## src/rtl/ram_arbiter.sv

```systemverilog
`default_nettype none
// ============================================================================
// ram_arbiter : shared-RAM arbiter for the 6502 core, VGA renderer and UART loader
// Revision    : 1.0
// ============================================================================
module ram_arbiter #(
  parameter int ADDR_WIDTH   = 11,
  parameter int DATA_WIDTH   = 8,
  parameter int SYNC_TIMEOUT = 15
) (
  input  logic                  clk,
  input  logic                  reset_n,
  input  logic [ADDR_WIDTH-1:0] cpu_addr,
  input  logic [DATA_WIDTH-1:0] cpu_wdata,
  input  logic                  cpu_we,
  input  logic                  cpu_sync,
  output logic                  cpu_rdy,
  input  logic                  vga_req,
  input  logic [ADDR_WIDTH-1:0] vga_addr,
  output logic                  vga_gnt,
  input  logic                  uart_req,
  input  logic [ADDR_WIDTH-1:0] uart_addr,
  input  logic [DATA_WIDTH-1:0] uart_wdata,
  input  logic                  uart_we,
  output logic                  uart_gnt,
  output logic [ADDR_WIDTH-1:0] ram_addr,
  output logic [DATA_WIDTH-1:0] ram_wdata,
  output logic                  ram_we,
  output logic [1:0]            owner,
  output logic                  sync_timeout
);

  typedef enum logic [2:0] {
    ST_IDLE    = 3'd0,
    ST_CPU     = 3'd1,
    ST_DRAIN   = 3'd2,
    ST_VGA     = 3'd3,
    ST_UART    = 3'd4,
    ST_RESTORE = 3'd5
  } state_t;

  // The wait counter holds the number of completed waiting cycles, so the
  // halt is taken on the cycle in which it would reach SYNC_TIMEOUT.
  localparam logic [7:0] C_WAIT_LAST = 8'(SYNC_TIMEOUT - 1);

  state_t     r_state;
  state_t     w_next;
  logic [7:0] r_wait;
  logic       w_req;
  logic       w_timeout_hit;
  logic       w_force;
  logic [1:0] w_owner_next;

  assign w_req         = vga_req | uart_req;
  assign w_timeout_hit = (r_wait == C_WAIT_LAST);
  assign w_force       = (r_state == ST_CPU) && w_req && !cpu_sync && w_timeout_hit;

  always_comb begin
    w_next = r_state;
    case (r_state)
      ST_IDLE:    w_next = ST_RESTORE;
      ST_CPU: begin
        if (w_req && (cpu_sync || w_timeout_hit)) w_next = ST_DRAIN;
      end
      ST_DRAIN: begin
        if (vga_req)       w_next = ST_VGA;
        else if (uart_req) w_next = ST_UART;
        else               w_next = ST_RESTORE;
      end
      ST_VGA: begin
        if (!vga_req) w_next = uart_req ? ST_UART : ST_RESTORE;
      end
      ST_UART: begin
        // The loader is never preempted; VGA waits for the release.
        if (!uart_req) w_next = vga_req ? ST_VGA : ST_RESTORE;
      end
      ST_RESTORE: w_next = ST_CPU;
      default:    w_next = ST_IDLE;
    endcase
  end

  always_comb begin
    w_owner_next = 2'b00;
    case (w_next)
      ST_CPU:  w_owner_next = 2'b01;
      ST_VGA:  w_owner_next = 2'b10;
      ST_UART: w_owner_next = 2'b11;
      default: w_owner_next = 2'b00;
    endcase
  end

  // Grants are registered from the next state so they always match r_state.
  always_ff @(posedge clk or negedge reset_n) begin
    if (!reset_n) begin
      r_state      <= ST_IDLE;
      r_wait       <= 8'd0;
      cpu_rdy      <= 1'b0;
      vga_gnt      <= 1'b0;
      uart_gnt     <= 1'b0;
      owner        <= 2'b00;
      sync_timeout <= 1'b0;
    end else begin
      r_state  <= w_next;
      cpu_rdy  <= (w_next == ST_CPU);
      vga_gnt  <= (w_next == ST_VGA);
      uart_gnt <= (w_next == ST_UART);
      owner    <= w_owner_next;
      if ((r_state == ST_CPU) && w_req && (w_next == ST_CPU)) r_wait <= r_wait + 8'd1;
      else                                                     r_wait <= 8'd0;
      if (w_force) sync_timeout <= 1'b1;
    end
  end

  // Outside VGA/UART the CPU address stays on the bus so read data tracks it.
  always_comb begin
    ram_addr  = cpu_addr;
    ram_wdata = cpu_wdata;
    ram_we    = 1'b0;
    case (r_state)
      ST_CPU:  ram_we = cpu_we;
      ST_VGA:  ram_addr = vga_addr;
      ST_UART: begin
        ram_addr  = uart_addr;
        ram_wdata = uart_wdata;
        ram_we    = uart_we;
      end
      default: ram_we = 1'b0;
    endcase
  end

endmodule
`default_nettype wire

```

## config.mk

```make
export PLATFORM = ihp-sg13g2
export DESIGN_NAME = ram_arbiter
export DESIGN_NICKNAME = d
export VERILOG_FILES = /design/src/rtl/ram_arbiter.sv
export SDC_FILE = /design/constraint.sdc
export NUM_CORES = 1
export LEC_CHECK = 0
export BUFFER_PORTS_ARGS = -buffer_cell sg13g2_buf_2
export CORE_MARGIN = 20
export CORE_UTILIZATION = 51
export DETAILED_ROUTE_END_ITERATION = 10
export PLACE_DENSITY = 0.9
export REMOVE_ABC_BUFFERS = 1
export SKIP_LAST_GASP = 1
export SYNTH_ARGS = -nofsm -noshare
export SYNTH_HDL_FRONTEND = slang
export SYNTH_SLANG_ARGS = --single-unit
```

## constraint.sdc

```tcl
create_clock -name clk -period 2.1 [get_ports clk]
set_input_delay 0.21 -clock clk [delete_from_list [all_inputs] [get_ports clk]]
set_output_delay 0.21 -clock clk [all_outputs]
set_load 0.03 [all_outputs]
```

* After elaboration in Yosys (flattened, before gate mapping)
Index checks and enable logic that the tools add are counted.
Word-level totals: flip-flop bits (word level) 17, input bits 56, word-level logic and storage cells 38
Operators by class: add/sub/neg operators 1, equal/unequal tests 9, muxes and demuxes 12, bitwise operators 1, reduce and logical (&&, ||, !) cells 8
Operators with widths (number):
- $pmux 11 s2 | 1
- $pmux 3 s6 | 1
- $mux 8 | 2
- $mux 3 | 5
- $eq 3x2->1 const B | 3
- $eq 3x3->1 const B | 3
- $add 8x1->8 const B | 1
- $eq 8x4->1 const B | 1
- $eq 3x1->1 const B | 2
- $pmux 2 s3 | 1
- $logic_and 1x1->1 | 5
- $logic_not 3->1 | 1
- $pmux 1 s2 | 1
- $logic_not 1->1 | 1
- $logic_or 1x1->1 | 1
- $mux 1 | 1
- $or 1x1->1 | 1

* Depth between registers and ports, before layout
Gate-level depths: netlist of the first run.
word-level depth 8, gate-level depth with buffers 6, mapped depth without buffers 4

* Worst setup path before layout of the first run
OpenSTA, ideal clock, no wires.
path kind reg2out, start point register r_state[2], end point output port ram_addr[2], arrival time 862 ps, data required time 1890 ps, slack 1028 ps, stages on the path, launching flop included 6, cell sequence dfrbpq_1 -> buf_2 -> buf_2 -> buf_1 -> nand3b_1 -> nand3_1
Between the ends: word-level cells in the longest chain between the ends 2, elaborated cells on any way between the ends 3
Ends and longest elaborated chain:
- start, declared | RTL line 46 | state_t r_state;
- start signal, assigned | RTL line 103 | r_state <= w_next;
- $eq 3x3->1 or $eq 3x2->1 (tied branches) | RTL line 119 | case (r_state)
- $pmux 11 s2 * | RTL line 119
- end, declared | RTL line 26 | output logic [ADDR_WIDTH-1:0] ram_addr,
Every way passes the cells marked *; elsewhere a longest branch is shown, timed or not.

* Worst setup path in the final report of the first run
start point register r_state[0], end point output port ram_wdata[2]
Between the ends: word-level cells in the longest chain between the ends 2
Ends and longest elaborated chain:
- $eq 3x3->1 | RTL line 119
- $mux 8 | RTL line 119
- end, declared | RTL line 27 | output logic [DATA_WIDTH-1:0] ram_wdata,
No other way between the ends.

==> qor.csv, run 1 <==
stage,metric,value,unit
run_status,outcome,"complete, no violations",
setup_path,arrival,1.43,ns
layout,drive_above_1_share,33.8,%
setup_path,critPathLaunchType,flop,
clock_tree,cts-resized-gates,0,
global_routing,grt_first_pass_wirelength,10400,um
routing,vias_per_cell,5.75,
global_routing,grt_antenna_before_repair,0,
timing,maxSlewViolCount,0,
timing,finalSetupViolCount,0,
clock_tree,cts-root-buf,buf_2,
synthesis,ys_ff_latch,17,
floorplan,die_h,110,um
clock_tree,clk_pin_slew,0.05,ns
flow_run,drv_cap,0,
clock_tree,clk_latency,0.19,ns
floorplan,pin_count,82,
layout,syn_to_final_growth,32.5,%
placed_design,routabilityCongestion,0.615,
timing,worstMarginPinSlew,0.260,ns
timing,fmax,608,MHz
clock_tree,post-cts-setup-buffers,0,
synthesis,yosysWarnings,1,
floorplan,fp.dieArea,0.0120,sq mm
routing,firstDrtPassIters,4,
clock_tree,cts_buffers,5,
pwr,leakage,94.9,nW
floorplan,dieWidth,110,um
timing,drv_fanout,0,
layout,num-nets-final,324,
routing,avgRoutedWirePerCell,24.5,um
routing,via_count,1548,
routing,ant_nets,0,
clock_tree,htree_levels,2,
clock_tree,numClockSinks,17,
synthesis,syn_area,0.00247,sq mm
synthesis,synth.avg_cell_area,14.0,sq um
synthesis,synth.distinct_cells,26,
clock_tree,clk_path_buf_depth,2,
routing,initialDrtViolationCount,141,
floorplan,initial_utilization,55.6,%
timing,relSlewSlack,89.6,%
timing,hold_viol,0,
timing,finalSetupTns,0,ns
synthesis,synthCells,176,
floorplan,core_area,0.00444,sq mm
routing,route.metal3.wl,3040,um
routing,wl_metal4,105,um
global_routing,grt_overflow,0,
floorplan,well_tap_count,0,
hold_path,min_path_type,primary input to asynchronous set/reset pin,
routing,metal2_length,3440,um
layout,multi_input_area,0.00150,sq mm
timing,min_period_over_period,78.3,%
setup_path,cp.required,1.89,ns
layout,regArea,833,sq um
synthesis,synthTopCellsByArea,"dfrbpq_1, a22oi_1, nand2b_1",
setup_path,cp-end-kind,primary output,
timing,min_period,1.64,ns
global_routing,grt_max_degree,9,
placed_design,dp_hpwl,5500,um
floorplan,rows,17,
synthesis,yosysTopAreaCellShare,33.7,%
placed_design,port_buffers,81,
synthesis,seq_area_frac_synth,33.7,%
timing,rsz0062_at_grt,no,
pwr,p_per_area,528,mW/mm^2
layout,final_util,73.7,%
layout,final_cells,269,
synthesis,yosysTopAreaCell,dfrbpq_1,
pwr,ir_worst_vdd,0.00627,V
global_routing,track_usage,7.67,%
placed_design,placed_cells,261,
layout,antenna_cells,0,
clock_tree,cts_tree,done,
timing,clock_skew,0.00387,ns
routing,drc,0,
global_routing,grt_pass1_vias,1582,
routing,postRouteWirelength,6580,um
layout,nFillCells,213,
setup_path,crit_type,flop to primary output,
clock_tree,cts_hold_buf,0,
setup_path,cp_max_fo,8,
==> critical path: stages (launching register included) <==
cell      delay (ns)
dfrbpq_1        0.24
buf_1           0.16
nor2_1          0.21
nand2_1         0.16
buf_1           0.19
mux2_1          0.17
buf_2           0.12
==> synth_stat cells (all sizes together) <==
cell type  instances
nor2              15
nor4               2
nand3             16
nand2b            27
mux2               8
a21oi              4
nand2             10
xor2               5
and3               1
a22oi             24
or2                1
nand3b            13
buf               14
dfrbpq            17
and4               1
nand4              2
nor2b              4
a221oi             1
xnor2              2
and2               1
o21ai              5
inv                3
==> registers in the layout (all words and copies together), names as in the netlist <==
| name | flops |
|---|---|
| vga_gnt | 1 |
| sync_timeout | 1 |
| r_state | 3 |
| cpu_rdy | 1 |
| uart_gnt | 1 |
| r_wait | 8 |
| owner | 2 |
==> logic make-up (layout without fill, tap and decap cells) <==
logic type | count (synthesis) | after routing | synth area share [%]
compound gates | 34 | 34 | 14.4
xor+xnor | 7 | 7 | 4.11
buf+inv | 17 | 110 | 5.73
flops | 17 | 17 | 33.7
mux | 8 | 8 | 5.88
simple gates | 93 | 93 | 36.1
==> final cells by class <==
cell class | count | area share, %
clock buffer | 5 | 1.39
clock inverter | 3 | 0.499
inverter | 3 | 0.499
multi-input combinational | 142 | 45.7
sequential | 17 | 25.4
timing repair buffer | 99 | 26.4
==> worst paths after layout <==
| path | end | slack [ns] | startpoint | depth (start not counted) |
|---|---|---|---|---|
| max | ram_wdata[2] | 0.46 | r_state[0]$_DFF_PN0_ | 6 |
| max in group asynchronous | r_wait[0]$_DFF_PN0_ | 1.63 | reset_n | 2 |
| min | r_wait[4]$_DFF_PN0_ | 0.19 | reset_n | 1 |
| min reg2reg | sync_timeout$_DFFE_PN0P_ | 0.29 | sync_timeout$_DFFE_PN0P_ | 1 |
| min in group clk | uart_gnt$_DFF_PN0_ | 0.19 | uart_req | 2 |
| max reg2reg | r_state[1]$_DFF_PN0_ | 0.86 | r_state[0]$_DFF_PN0_ | 6 |
==> per-layer routing <==
metal | track usage [%] | part of all wire, %
Metal2 | 19.2 | 52
Metal3 | 12.4 | 46
Metal4 | 0 | 1.6
Metal5 | 0 | 0
==> power breakdown <==
group	switching, mW	internal (mW)	total [mW]
combinational	0.598	0.431	1.03
sequential	0.0415	0.534	0.576
clock	0.0720	0.0515	0.124
total	0.711	1.02	1.73
==> layout by cell type, fill, tap and decap left out, types with 6 or more instances in the layout <==
master	netlist	routed
inv_1	3	6
nand3_1	16	16
nand3b_1	13	13
buf_2	4	86
nand2_1	9	9
nand2b_1	27	27
dfrbpq_1	17	17
a22oi_1	24	24
nor2_1	15	15
buf_1	9	18
mux2_1	8	8
==> through the flow <==
step	area (sq um)	hold WS (ns)	setup slack (ns)	power (mW)
after floorplan	2350	0.297	0.604	1.25
after global placement	3210	0.272	0.733	1.59
after CTS	3270	0.174	0.444	1.73
final	3270	0.187	0.455	1.73
after global routing	3270	0.165	0.282	1.84
after detailed placement	3210	0.286	0.673	1.60
No activity file was read; power rests on OpenSTA's default activity.
==> inputs of run 2 (changes only) <==
--- a/config.mk
+++ b/config.mk
@@ -7,9 +7,9 @@
 export LEC_CHECK = 0
 export BUFFER_PORTS_ARGS = -buffer_cell sg13g2_buf_2
 export CORE_MARGIN = 20
-export CORE_UTILIZATION = 51
+export CORE_UTILIZATION = 47
 export DETAILED_ROUTE_END_ITERATION = 10
-export PLACE_DENSITY = 0.9
+export PLACE_DENSITY = 0.84
 export REMOVE_ABC_BUFFERS = 1
 export SKIP_LAST_GASP = 1
 export SYNTH_ARGS = -nofsm -noshare
==> constraint.sdc (replaced) <==
create_clock -name clk -period 1.6 [get_ports clk]
set_input_delay 0.16 -clock clk [delete_from_list [all_inputs] [get_ports clk]]
set_output_delay 0.16 -clock clk [all_outputs]
set_load 0.03 [all_outputs]
==> run 2 against run 1 <==
Sequential share of layout area is 0.55 points lower. Combinational power grew 35%. Via count shrank 1.3%. First-iteration DRC count decreased by 30%. Clock skew is 0.0014 ns higher. Global-route usage is 0.24 points lower. Utilization decreased by 5.4 points.
==> qor.csv, run 2 (same netlist as run 1, synthesis figures left out) <==
stage,metric,value,unit,change
run_status,outcome,"complete, no violations",,
layout,layout_common_cells,"buf_2, nand2b_1, a22oi_1",,
setup_path,worstRegToRegCells,5,,-1
placed_design,port_buffers,81,,unchanged
global_routing,grt_pass1_vias,1557,,-1.6%
floorplan,fp.dieArea,0.0127,sq mm,+5.4%
routing,metal2_length,3420,um,-0.41%
hold_path,holdPathStages,2,,
timing,finalSetupViolCount,0,,unchanged
placed_design,routabilityCongestion,0.613,,-0.29%
global_routing,grt_first_pass_wirelength,10200,um,-1.7%
setup_path,cp_max_fo,8,,unchanged
routing,firstDrtPassIters,4,,unchanged
layout,top_register,r_wait,,
pwr,finalPower,2.37,mW,+37%
layout,reg.largest.list,"r_wait (8), r_state (3), owner (2)",,
global_routing,grt_antenna_before_repair,0,,unchanged
clock_tree,post-cts-setup-buffers,0,,unchanged
routing,drc,0,,unchanged
routing,ant_nets,0,,unchanged
timing,maxSlewViolCount,0,,unchanged
timing,min_period,1.45,ns,
timing,worstMarginPinSlew,0.298,ns,+0.0380 ns
placed_design,dp_hpwl,5620,um,+2.2%
routing,vias_per_cell,5.56,,-3.4%
floorplan,die_h,113,um,+2.6%
layout,final_cells,275,,+2.2%
flow_run,drv_cap,0,,unchanged
setup_path,critPathLaunchType,flop,,
setup_path,cp.required,1.44,ns,-0.45 ns
routing,initialDrtViolationCount,99,,-30%
layout,largest_register_ffs,8,,unchanged
layout,num-nets-final,330,,+1.9%
pwr,ir_worst_vdd,0.00879,V,+40%
pwr,p_per_area,708,mW/mm^2,+34%
routing,wl_metal4,100,um,-4.8%
routing,route.metal3.wl,3140,um,+3.3%
timing,clock_skew,0.00530,ns,+0.00143 ns
setup_path,r2r_slack,0.44,ns,-0.42 ns
clock_tree,cts_buffers,5,,unchanged
floorplan,rows,18,,+1
setup_path,crit_type,flop to primary output,,
layout,drive_above_1_share,33.5,%,-0.37 points
timing,fmax,691,MHz,
global_routing,track_usage,7.43,%,-0.24 points
global_routing,grt_max_degree,9,,unchanged
timing,drv_fanout,0,,unchanged
floorplan,dieWidth,113,um,+2.6%
timing,hold_viol,0,,unchanged
layout,final_common_cell,buf_2,,
clock_tree,cts-root-buf,buf_4,,
timing,rsz0062_at_grt,no,,
routing,avgRoutedWirePerCell,24.2,um,-0.99%
routing,postRouteWirelength,6660,um,+1.2%
clock_tree,numClockSinks,17,,unchanged
floorplan,pin_count,82,,unchanged
clock_tree,clk_latency,0.19,ns,about the same
pwr,leakage,114,nW,+20%
clock_tree,htree_levels,2,,unchanged
timing,fin_hold_ws,0.137,ns,-0.0496 ns
timing,min_period_over_period,90.5,%,
global_routing,grt_overflow,0,,unchanged
timing,relSlewSlack,88.1,%,-1.5 points
timing,finalSetupTns,0,ns,unchanged
floorplan,initial_utilization,50.4,%,-5.2 points
setup_path,cp-end-kind,primary output,,
hold_path,min_path_type,primary input to flop,,
clock_tree,clk_path_buf_depth,2,,unchanged
clock_tree,clk_pin_slew,0.04,ns,about the same
clock_tree,cts_tree,done,,
routing,via_count,1528,,-1.3%
layout,syn_to_final_growth,35.4,%,
setup_path,arrival,1.29,ns,-0.14 ns
floorplan,well_tap_count,0,,unchanged
placed_design,placed_cells,267,,+2.3%
layout,antenna_cells,0,,unchanged
clock_tree,cts_hold_buf,0,,unchanged
floorplan,core_area,0.00490,sq mm,+10%
[run 2: final cells by class]
type                            count  area (sq um)
Multi-Input combinational cell    142          1500
Fill cell                         270          1550
Clock inverter                      3          16.3
Clock buffer                        5          72.6
Sequential cell                    17           833
Inverter                            3          16.3
Timing Repair Buffer              105           911
[run 2: stage by stage]
stage	utilization [%]	worst slack [ns]	cell area, sq um
after floorplan	-	0.154	2350
after global placement	66.4	0.360	3260
after detailed placement	66.4	0.329	3260
after CTS	68.3	0.125	3340
after global routing	68.3	0.00562	3350
final	68.3	0.153	3350
[run 2: what timing repair did]
item | in CTS | in global routing
endpoints found under the setup margin | 0 | 1
resized for setup | 0 | 1
endpoints found under the hold margin | 0 | 0
[run 2: worst paths after layout]
kind / to / startpoint
max: ram_addr[4] / r_state[1]$_DFF_PN0_
min: uart_gnt$_DFF_PN0_ / uart_req
max reg2reg: r_wait[2]$_DFF_PN0_ / r_state[1]$_DFF_PN0_
min reg2reg: sync_timeout$_DFFE_PN0P_ / sync_timeout$_DFFE_PN0P_
max in group asynchronous: r_wait[0]$_DFF_PN0_ / reset_n
min in group asynchronous: cpu_rdy$_DFF_PN0_ / reset_n
[run 2: worst max-delay path: stages (launching register included)]
cell and delay, ns:
dfrbpq_1 0.26, buf_1 0.18, nand2_1 0.17, buf_1 0.18
nand3b_1 0.08, nand3_1 0.10, buf_2 0.14
[run 2: per-layer routing]
metal   vias to the layer above  track usage, %  share of wire (%)
Metal5                        -               0                  0
Metal4                        0               0                1.5
Metal3                       35            12.4                 47
Metal2                      657            17.9                 51
Metal1                      836               -                  -
[run 2: where the power goes]
group	internal (mW)	total (mW)	switching, mW
registers	0.704	0.755	0.0515
clock network	0.120	0.219	0.0988
logic	0.590	1.39	0.804
total	1.41	2.37	0.954
==> inputs of run 3 (changes only) <==
--- a/config.mk
+++ b/config.mk
@@ -8,9 +8,9 @@
 export BUFFER_PORTS_ARGS = -buffer_cell sg13g2_buf_2
 export CORE_MARGIN = 20
 export CORE_UTILIZATION = 47
+export CTS_BUF_LIST = sg13g2_buf_4 sg13g2_buf_8 sg13g2_buf_16
 export DETAILED_ROUTE_END_ITERATION = 10
 export PLACE_DENSITY = 0.84
-export REMOVE_ABC_BUFFERS = 1
 export SKIP_LAST_GASP = 1
 export SYNTH_ARGS = -nofsm -noshare
 export SYNTH_HDL_FRONTEND = slang
==> run 3 against run 2 <==
Clock skew shrank 0.0022 ns. Critical path depth up 1. Power is 1.5% lower. Global-route usage fell by 0.51 points. Non-clock buffer count shrank 3. Sequential share of layout area grew 0.16 points. Largest cell class unchanged. First-iteration DRC count is 43% lower. Via count decreased by 2.1%. Hold slack gained 0.015 ns.
==> qor.csv, run 3 (same netlist as run 1, synthesis figures left out) <==
stage,metric,value,unit,change
run_status,outcome,"complete, no violations",,
timing,fin_hold_ws,0.152,ns,+0.0151 ns
routing,postRouteWirelength,6310,um,-5.3%
floorplan,pin_count,82,,unchanged
timing,min_period,1.44,ns,-0.00282 ns
layout,final_common_cell,buf_2,,
timing,final.setup.worst_slack,0.155,ns,+0.00282 ns
setup_path,worstRegToRegCells,4,,-1
clock_tree,clk_latency,0.18,ns,about the same
setup_path,cp-end-kind,primary output,,
layout,drive_above_1_share,33.8,%,+0.37 points
setup_path,r2r_slack,0.55,ns,+0.11 ns
setup_path,arrival,1.28,ns,about the same
floorplan,core_area,0.00490,sq mm,unchanged
pwr,clockPowerShare,9.2,%,about the same
timing,min_period_over_period,90.3,%,-0.18 points
floorplan,initial_utilization,50.4,%,unchanged
routing,firstDrtPassIters,4,,unchanged
timing,fmax,692,MHz,+0.20%
setup_path,cp_max_fo,7,,-1
pwr,pwr-share-comb,58.3,%,-0.5 points
placed_design,placed_cells,264,,-1.1%
layout,multi_input_area,0.00150,sq mm,unchanged
flow_run,drv_cap,0,,unchanged
placed_design,preCtsSetupSlack,0.375,ns,+0.0464 ns
global_routing,grt_antenna_before_repair,0,,unchanged
pwr,leakage,118,nW,+3.9%
pwr,switching_share,39.9,%,-0.42 points
pwr,p_per_area,702,mW/mm^2,-0.83%
layout,regArea,833,sq um,unchanged
routing,initialDrtViolationCount,56,,-43%
setup_path,crit_type,flop to primary output,,
layout,syn_to_final_growth,34.5,%,
timing,finalSetupTns,0,ns,unchanged
clock_tree,post-cts-setup-buffers,0,,unchanged
layout,antenna_cells,0,,unchanged
clock_tree,cts-root-buf,buf_4,,
clock_tree,cts_tree,done,,
timing,maxSlewViolCount,0,,unchanged
floorplan,dieWidth,113,um,unchanged
placed_design,dp_hpwl,5350,um,-4.8%
setup_path,r2r-start,r_wait[0]$_DFF_PN0_,,
timing,drv_fanout,0,,unchanged
layout,layout_common_cells,"buf_2, nand2b_1, a22oi_1",,
global_routing,grt_pass1_vias,1565,,+0.51%
hold_path,min_path_type,primary input to asynchronous set/reset pin,,
timing,clock_skew,0.00315,ns,-0.00216 ns
pwr,p_int,1.40,mW,-0.77%
setup_path,cp.required,1.44,ns,about the same
placed_design,routabilityCongestion,0.577,,-5.8%
pwr,seqPwrFrac,32.5,%,+0.6 points
global_routing,grt_overflow,0,,unchanged
layout,largest_register_ffs,8,,unchanged
pwr,ir_worst_vdd,0.00797,V,-9.3%
setup_path,critPathLaunchType,flop,,
pwr,p_sw,0.930,mW,-2.5%
layout,num-nets-final,327,,-0.91%
timing,rsz0062_at_grt,no,,
layout,final_util,67.9,%,-0.44 points
layout,top_register,r_wait,,
timing,hold_viol,0,,unchanged
routing,avgRoutedWirePerCell,23.2,um,-4.3%
timing,finalSetupViolCount,0,,unchanged
global_routing,track_usage,6.91,%,-0.51 points
global_routing,grt_first_pass_wirelength,9790,um,-3.7%
floorplan,die_h,113,um,unchanged
setup_path,r2r_end,r_state[0]$_DFF_PN0_,,
floorplan,rows,18,,unchanged
floorplan,well_tap_count,0,,unchanged
setup_path,crit_end,ram_addr[7],,
timing,relSlewSlack,89.7,%,+1.6 points
clock_tree,cts_hold_buf,0,,unchanged
routing,vias_per_cell,5.50,,-1.0%
clock_tree,clk_path_buf_depth,2,,unchanged
routing,via_count,1496,,-2.1%
timing,worstMarginPinSlew,0.259,ns,-0.0391 ns
placed_design,port_buffers,81,,unchanged
synthesis,syn-num-nets,232,,
floorplan,fp.dieArea,0.0127,sq mm,unchanged
clock_tree,cts_buffers,5,,unchanged
clock_tree,numClockSinks,17,,unchanged
layout,reg.largest.list,"r_wait (8), r_state (3), owner (2)",,
setup_path,cp-startpoint,r_state[0]$_DFF_PN0_,,
clock_tree,clk_pin_slew,0.04,ns,about the same
clock_tree,htree_levels,2,,unchanged
global_routing,grt_max_degree,9,,unchanged
clock_tree,cts-resized-gates,0,,unchanged
layout,final_cells,272,,-1.1%
routing,drc,0,,unchanged
layout,nFillCells,260,,-3.7%
routing,ant_nets,0,,unchanged
[run 3: power by group through the flow]
stage               sequential [mW]  clock (mW)  combinational [mW]
CTS                           0.758       0.220                1.36
floorplan                     0.782           0               0.937
global route                  0.766       0.234                1.47
finish                        0.758       0.215                1.36
detailed placement            0.765           0                1.35
global placement              0.759           0                1.34
[run 3: per-stage QoR]
stage               instance area, sq um  power [mW]
detailed placement                  3240        2.12
finish                              3320        2.33
CTS                                 3320        2.34
floorplan                           2470        1.72
global placement                    3240        2.10
global route                        3320        2.47
[run 3: final cells by class]
class	instances	area share [%]
Multi-Input combinational cell	142	45.0
Clock buffer	5	2.18
Timing Repair Buffer	102	26.7
Inverter	3	0.491
Clock inverter	3	0.491
Sequential cell	17	25.1
[run 3: metal layers]
metal	vias to the layer above	wire length (um)	global-route usage (%)	share of wire [%]
Metal3	15	3050	11.3	48
Metal4	0	62	0	0.98
Metal1	830	-	-	-
Metal2	651	3200	17.1	51
Metal5	-	0	0	0
[run 3: worst min path at each step]
stage | start | slack, ns | end
4_1_cts | reset_n | 0.15 | r_wait[5]$_DFF_PN0_
3_3_place_gp | sync_timeout$_DFFE_PN0P_ | 0.28 | sync_timeout$_DFFE_PN0P_
3_5_place_dp | sync_timeout$_DFFE_PN0P_ | 0.29 | sync_timeout$_DFFE_PN0P_
2_1_floorplan | reset_n | 0.26 | cpu_rdy$_DFF_PN0_
5_1_grt | reset_n | 0.15 | r_wait[5]$_DFF_PN0_
6_report | reset_n | 0.15 | r_wait[5]$_DFF_PN0_
[run 3: critical path, stage by stage, from the launching register on]
cell and delay, ns:
dfrbpq_1 0.24, buf_1 0.17, nor2b_2 0.17, buf_1 0.16, a22oi_1 0.08, nand2b_1 0.10
nand3_1 0.06, buf_2 0.13
